$ cat src/rtl/stream_range_pkg.sv
// Shared types for the stream_range slice: FSM state encoding and default word width.
package stream_range_pkg;

  localparam int N_DEFAULT = 8;

  // DRAIN is only reachable when the output skid buffer is built in.
  typedef enum logic [1:0] {
    IDLE  = 2'd0,
    RUN   = 2'd1,
    DRAIN = 2'd2,
    DONE  = 2'd3
  } state_t;

endpackage

$ cat src/rtl/stream_range_skid.sv
// Generic W-wide 2-entry valid/ready skid buffer.
// Latency: 1 cycle from up handshake to dn_vld.
// Backpressure: up_rdy = not full, taken from the occupancy register only (no comb path from dn_rdy).
module stream_range_skid #(
  parameter int W = 8
) (
  input  logic         clk,
  input  logic         reset,
  input  logic         up_vld,
  output logic         up_rdy,
  input  logic [W-1:0] up_dat,
  output logic         dn_vld,
  input  logic         dn_rdy,
  output logic [W-1:0] dn_dat
);

  logic [1:0]   cnt;
  logic [W-1:0] buf0;
  logic [W-1:0] buf1;
  logic         push;
  logic         pop;

  assign up_rdy = (cnt != 2'd2);
  assign dn_vld = (cnt != 2'd0);
  assign dn_dat = buf0;
  assign push   = up_vld & up_rdy;
  assign pop    = dn_vld & dn_rdy;

  // buf0 is always the head; buf1 only holds a word while the consumer stalls.
  always_ff @(posedge clk or posedge reset) begin
    if (reset) begin
      cnt  <= 2'd0;
      buf0 <= '0;
      buf1 <= '0;
    end else begin
      case ({push, pop})
        2'b10: begin
          if (cnt == 2'd0) buf0 <= up_dat;
          else             buf1 <= up_dat;
          cnt <= cnt + 2'd1;
        end
        2'b01: begin
          buf0 <= buf1;
          cnt  <= cnt - 2'd1;
        end
        2'b11: begin
          if (cnt == 2'd1) begin
            buf0 <= up_dat;
          end else begin
            buf0 <= buf1;
            buf1 <= up_dat;
          end
        end
        default: ;
      endcase
    end
  end

endmodule

$ cat src/rtl/stream_range.sv
// Range stream source: lo, lo+step, ... <= hi on sOut, then a held completion flag.
// Latency: first word 1 cycle after start (2 with STREAM_RANGE_SKID_EN); 1 word/cycle sustained.
// Backpressure: sOut_ready stalls the generator; with STREAM_RANGE_SKID_EN it only sees skid-not-full.
module stream_range
  import stream_range_pkg::*;
#(
  parameter int N = N_DEFAULT
) (
  input  logic         clk,
  input  logic         reset,
  input  logic         in_valid,
  output logic         in_ready,
  input  logic [N-1:0] lo,
  input  logic [N-1:0] hi,
  input  logic [N-1:0] step,
  output logic [N-1:0] sOut,
  output logic         sOut_valid,
  input  logic         sOut_ready,
  output logic         out_valid,
  input  logic         out_ready
);

  state_t       state;
  state_t       state_nxt;
  logic [N-1:0] cur;
  logic [N-1:0] hi_r;
  logic [N-1:0] step_r;
  logic [N:0]   nxt;
  logic         gen_vld;
  logic         gen_rdy;
  logic         gen_acc;
  logic         gen_last;
  logic         drain_done;

  assign in_ready  = (state == IDLE);
  assign out_valid = (state == DONE);
  assign gen_vld   = (state == RUN);
  assign gen_acc   = gen_vld & gen_rdy;

  // Carry out of N bits ends the range so it never wraps; step 0 emits exactly one word.
  assign nxt      = {1'b0, cur} + {1'b0, step_r};
  assign gen_last = nxt[N] | (nxt[N-1:0] > hi_r) | (step_r == '0);

`ifdef STREAM_RANGE_SKID_EN
  localparam state_t RUN_EXIT = DRAIN;

  stream_range_skid #(.W(N)) u_skid (
    .clk    (clk),
    .reset  (reset),
    .up_vld (gen_vld),
    .up_rdy (gen_rdy),
    .up_dat (cur),
    .dn_vld (sOut_valid),
    .dn_rdy (sOut_ready),
    .dn_dat (sOut)
  );

  assign drain_done = ~sOut_valid;
`else
  localparam state_t RUN_EXIT = DONE;

  assign sOut       = cur;
  assign sOut_valid = gen_vld;
  assign gen_rdy    = sOut_ready;
  assign drain_done = 1'b1;
`endif

  always_comb begin
    state_nxt = state;
    case (state)
      IDLE:  if (in_valid) state_nxt = (lo > hi) ? DONE : RUN;
      RUN:   if (gen_acc && gen_last) state_nxt = RUN_EXIT;
      DRAIN: if (drain_done) state_nxt = DONE;
      DONE:  if (out_ready) state_nxt = IDLE;
      default: state_nxt = IDLE;
    endcase
  end

  always_ff @(posedge clk or posedge reset) begin
    if (reset) begin
      state  <= IDLE;
      cur    <= '0;
      hi_r   <= '0;
      step_r <= '0;
    end else begin
      state <= state_nxt;
      if (in_ready && in_valid) begin
        cur    <= lo;
        hi_r   <= hi;
        step_r <= step;
      end else if (gen_acc && !gen_last) begin
        cur <= nxt[N-1:0];
      end
    end
  end

endmodule

$ cat config.mk
export PLATFORM = asap7
export DESIGN_NAME = stream_range
export DESIGN_NICKNAME = d
export VERILOG_FILES = /design/src/rtl/stream_range_pkg.sv /design/src/rtl/stream_range_skid.sv /design/src/rtl/stream_range.sv
export SDC_FILE = /design/constraint.sdc
export NUM_CORES = 1
export LEC_CHECK = 0
export BUFFER_PORTS_ARGS = -buffer_cell BUFx4_ASAP7_75t_R
export CAP_MARGIN = 20
export CORE_MARGIN = 1
export CORE_UTILIZATION = 35
export CORNER = WC
export CTS_BUF_LIST = BUFx16f_ASAP7_75t_R
export CTS_CLUSTER_DIAMETER = 10
export DETAILED_ROUTE_END_ITERATION = 8
export HOLD_SLACK_MARGIN = 8.0
export PLACE_DENSITY = 0.53
export SETUP_SLACK_MARGIN = 20.0
export SLEW_MARGIN = 10
export SYNTH_ARGS = -nofsm -noshare
export SYNTH_HDL_FRONTEND = slang
export SYNTH_SLANG_ARGS = --single-unit
$ cat constraint.sdc
# times in ps, capacitances in fF
create_clock -name clk -period 1024 [get_ports clk]
set_input_delay 102.4 -clock clk [delete_from_list [all_inputs] [get_ports clk]]
set_output_delay 102.4 -clock clk [all_outputs]
set_load 2 [all_outputs]
==> results.py <==
metrics = {
    "setup_path": {
        "worstPathArrival_ps": 886,
        "critical_path.top_delay_family": "adder cells",
        "r2r_start": "step_r[0]",
        "critPathKind": "reg2reg",
        "max_stage_delay_ps": 112,
        "crit_path_start_kind": "register",
        "critical_path.endpoint_type": "register",
        "cp_max_fo": 9,
        "critical_path_cell_list": "OR2x2 -> INVx1 -> FAx1 -> MAJx2 -> MAJx2 -> MAJx2 -> MAJx2 -> INVx1 -> FAx1 -> XOR2x2 -> XNOR2x2 -> OA22x2 -> AND4x1 -> AO211x2 -> NOR2x1 -> AO221x1",
        "r2r_cells": 16,
        "slowest_stage": "DFFASRHQNx1",
        "crit_top_cell": "MAJx2",
        "critPathRequiredTime_ps": 1045,
        "regToRegSetupSlack_ps": 158,
        "endpoint_of_the_worst_slack_reg_to_reg_timing_path": "sOut[3]",
        "timing.critical_path.buf_inv": 2,
    },
    "timing": {
        "unrepaired_setup_endpoints_after_global_routing": "no",
        "maximum_clock_frequency_mhz": 1160,
        "count_of_final_setup_violators": 0,
        "share_of_the_cycle_needed_by_the_critical_path_after_routing": 0.845,
        "worst_slack_ps": 158,
        "final_period_minus_worst_setup_slack_ps": 866,
        "worstMarginPinSlew_ps": 182,
        "timing.final.max_slew_violations": 0,
        "tns_ps": 0,
        "max_slew_headroom_at_the_worst_pin": 0.432,
        "finalClockSkew_ps": 4.03,
        "hold_violation_total_from_the_final_report": 0,
        "fin_worst_hold_slack_ps": 76.6,
    },
    "cells_and_area": {
        "instances_no_fill": 327,
        "post_route_cells_drive_above_1_share": 0.449,
        "syn_to_final_growth_pct": 24.1,
        "antenna_cells_inserted": 0,
        "finalNetCount": 295,
        "fillerInstances": 439,
        "post-route-util": 0.455,
        "finalInstanceArea_sq_um": 35.0,
    },
    "synthesis": {
        "yosys.cell_types.count": 35,
        "synth.ff_latch_count": 26,
        "synth_area_per_cell_sq_um": 0.138,
        "seq_area_frac_synth": 0.350,
        "synthesis.yosys.warnings": 1,
        "synthCells": 205,
        "syn-cell-area_sq_um": 28.2,
    },
    "cts": {
        "postCtsSetupBuffers": 0,
        "post_cts_resize_count": 0,
        "cts.sink_count": 26,
        "clk_pin_slew_worst_paths_ps": 17,
        "cts-root-buf": "BUFx16f",
        "worstSkewPairLatency_ps": 54,
        "tritoncts": "built",
        "cts-hold-fix-buffers": 0,
        "cts_inserted_buffers": 3,
        "cts_htree_levels": 1,
        "ctsLongestPathBuffers": 2,
    },
    "global_route": {
        "grt_first_pass_wirelength_um": 982,
        "grt_start_max_net_pins": 27,
        "grt.total_usage": 0.0637,
        "grt.overflow.total": 0,
        "grt_pass1_vias": 2081,
    },
    "power": {
        "p_sw_mw": 0.0820,
        "total_power_mw": 0.219,
        "p_comb_frac": 0.617,
        "total_leakage_power_nw": 338,
        "vdd_ir_drop_max_uv": 1500,
        "power_per_cell_area_nw_per_um2": 6270,
        "share_seq_of_total_power": 0.270,
        "cellInternalPower_mw": 0.137,
        "swShare": 0.374,
        "clk_network_pwr_share": 0.113,
    },
    "routing": {
        "post-route-drc-count": 0,
        "drt.antenna.violating_nets": 0,
        "detail_route.wirelength_um": 620,
        "avgRoutedWirePerCell_um": 1.90,
        "route.vias.total": 2094,
        "drt_first_pass_iters": 3,
        "detail_route.vias_per_cell": 6.40,
        "dr.first_iter.drc_count": 44,
    },
    "worst_hold_path": {
        "min_path_cells": 2,
        "min-delay-start": "out_ready",
        "hold_class": "in2reg",
        "worst_hold_end": "state[0]",
    },
    "die": {
        "dieHeight_um": 11.0,
        "floorplan.initialDensity": 0.366,
        "area_of_the_die_sq_um": 120,
        "io-pin-count": 40,
        "die-width_um": 11.0,
        "core_region_area_sq_um": 77.0,
        "row_count": 32,
    },
    "outcome": {
        "run_status": "finished, final reports clean",
    },
    "flow_run": {
        "max_cap_violations": 0,
    },
    "place": {
        "place.port_buffers": 39,
        "gpl.final_weighted_congestion": 0.550,
        "post-place-cells": 323,
        "hpwlAfterDp_um": 479,
        "placedInstanceArea_sq_um": 34.0,
        "post-place-ws_ps": 155,
    },
}
-- cells in the final DEF (no fill, tap or decap), drive strengths merged, types with 2 or more instances in the layout --
cell	instances
DFFASRHQN	26
XOR2	5
XNOR2	8
OA22	2
OA211	8
AND3	2
TIEHI	26
INV	30
NAND2	18
OR4	6
AO221	6
MAJ	10
FA	2
BUF	44
NOR2	6
OA21	20
OA33	2
OR2	8
AND4	6
OR3	7
AND2	7
AO21	4
-- registers in the layout, summed over array words and instances (netlist names) --
register  flops
sOut          8
hi_r          8
state         2
step_r        8
-- layer usage --
layer / wire length (um) / share of wire / global-route usage
M4: 35 / 0.056 / 0.0165
M2: 256 / 0.41 / 0.142
M7: 0 / 0 / 0
M6: 0 / 0 / 0
M5: 35 / 0.056 / 0.0281
M3: 293 / 0.47 / 0.124
-- area by class of cell --
| class | instances | area, sq um | share of cell area |
|---|---|---|---|
| multi-input combinational | 137 | 15.7 | 0.449 |
| sequential | 26 | 9.86 | 0.282 |
| timing repair buffer | 41 | 4.13 | 0.118 |
| tap | 64 | 1.87 | 0.0533 |
| inverter | 29 | 1.27 | 0.0363 |
| tie | 26 | 1.14 | 0.0325 |
| clock buffer | 3 | 0.962 | 0.0275 |
| clock inverter | 1 | 0.0583 | 0.00167 |
-- cell families (layout without fill, tap and decap cells) --
family                     Yosys count  count (layout)  synth area share
adders and majority gates           12              12            0.0610
other                                1              26           0.00155
xor gates and xnor gates            13              13            0.0750
buffers and inverters               41              74            0.0915
and+or+nand+nor                     62              62             0.203
AOI/OAI and AO/OA                   50              50             0.218
DFF                                 26              26             0.350
-- worst register-to-register path: cells and delay by family (launching register included) --
kind / cells / stage delay, ps
fa+ha+maj: 6 / 271
compound gates: 3 / 155
simple gates: 3 / 136
xor+xnor: 2 / 122
flops: 1 / 112
buf+inv: 2 / 38
-- Yosys cell counts --
master / n / area (sq um)
AND3x1: 2 / 0.175
AND4x1: 4 / 0.408
OA33x2: 2 / 0.292
OR2x2: 8 / 0.700
OA222x2: 1 / 0.175
BUFx2: 6 / 0.437
AO221x1: 6 / 0.875
OR4x1: 6 / 0.612
OA211x2: 8 / 0.933
NOR2x1: 6 / 0.525
AOI21x1: 1 / 0.117
TIEHIx1: 1 / 0.0437
AO211x2: 1 / 0.233
BUFx6f: 6 / 0.875
MAJx2: 10 / 1.31
INVx1: 29 / 1.27
OR3x1: 7 / 0.612
AND2x2: 7 / 0.612
XOR2x2: 5 / 0.802
OA21x2: 20 / 2.04
AO22x1: 1 / 0.131
FAx1: 2 / 0.408
NOR3x1: 1 / 0.160
OA31x2: 1 / 0.219
XNOR2x1: 2 / 0.350
AOI22x1: 1 / 0.146
XNOR2x2: 6 / 0.962
AO21x1: 4 / 0.350
AOI221x1: 1 / 0.204
NAND2x1: 18 / 1.57
AND5x1: 1 / 0.117
DFFASRHQNx1: 26 / 9.86
OA22x2: 2 / 0.292
AND4x2: 2 / 0.233
OAI22x1: 1 / 0.146
-- worst max path at each step --
stage / start / to / depth (start not counted)
2_1_floorplan: step_r[0] / sOut[2] / 17
3_3_place_gp: step_r[0] / sOut[2] / 16
3_5_place_dp: step_r[0] / sOut[5] / 16
4_1_cts: step_r[0] / sOut[2] / 16
5_1_grt: step_r[0] / sOut[3] / 16
6_report: step_r[0] / sOut[3] / 16
-- power groups by stage --
stage	sequential, mW	clock [mW]	combinational, mW
finish	0.0591	0.0248	0.135
global route	0.0603	0.0259	0.141
CTS	0.0592	0.0254	0.136
detailed placement	0.0597	0	0.135
global placement	0.0597	0	0.136
floorplan	0.0524	0	0.127
No activity file was read; power rests on OpenSTA's default activity.
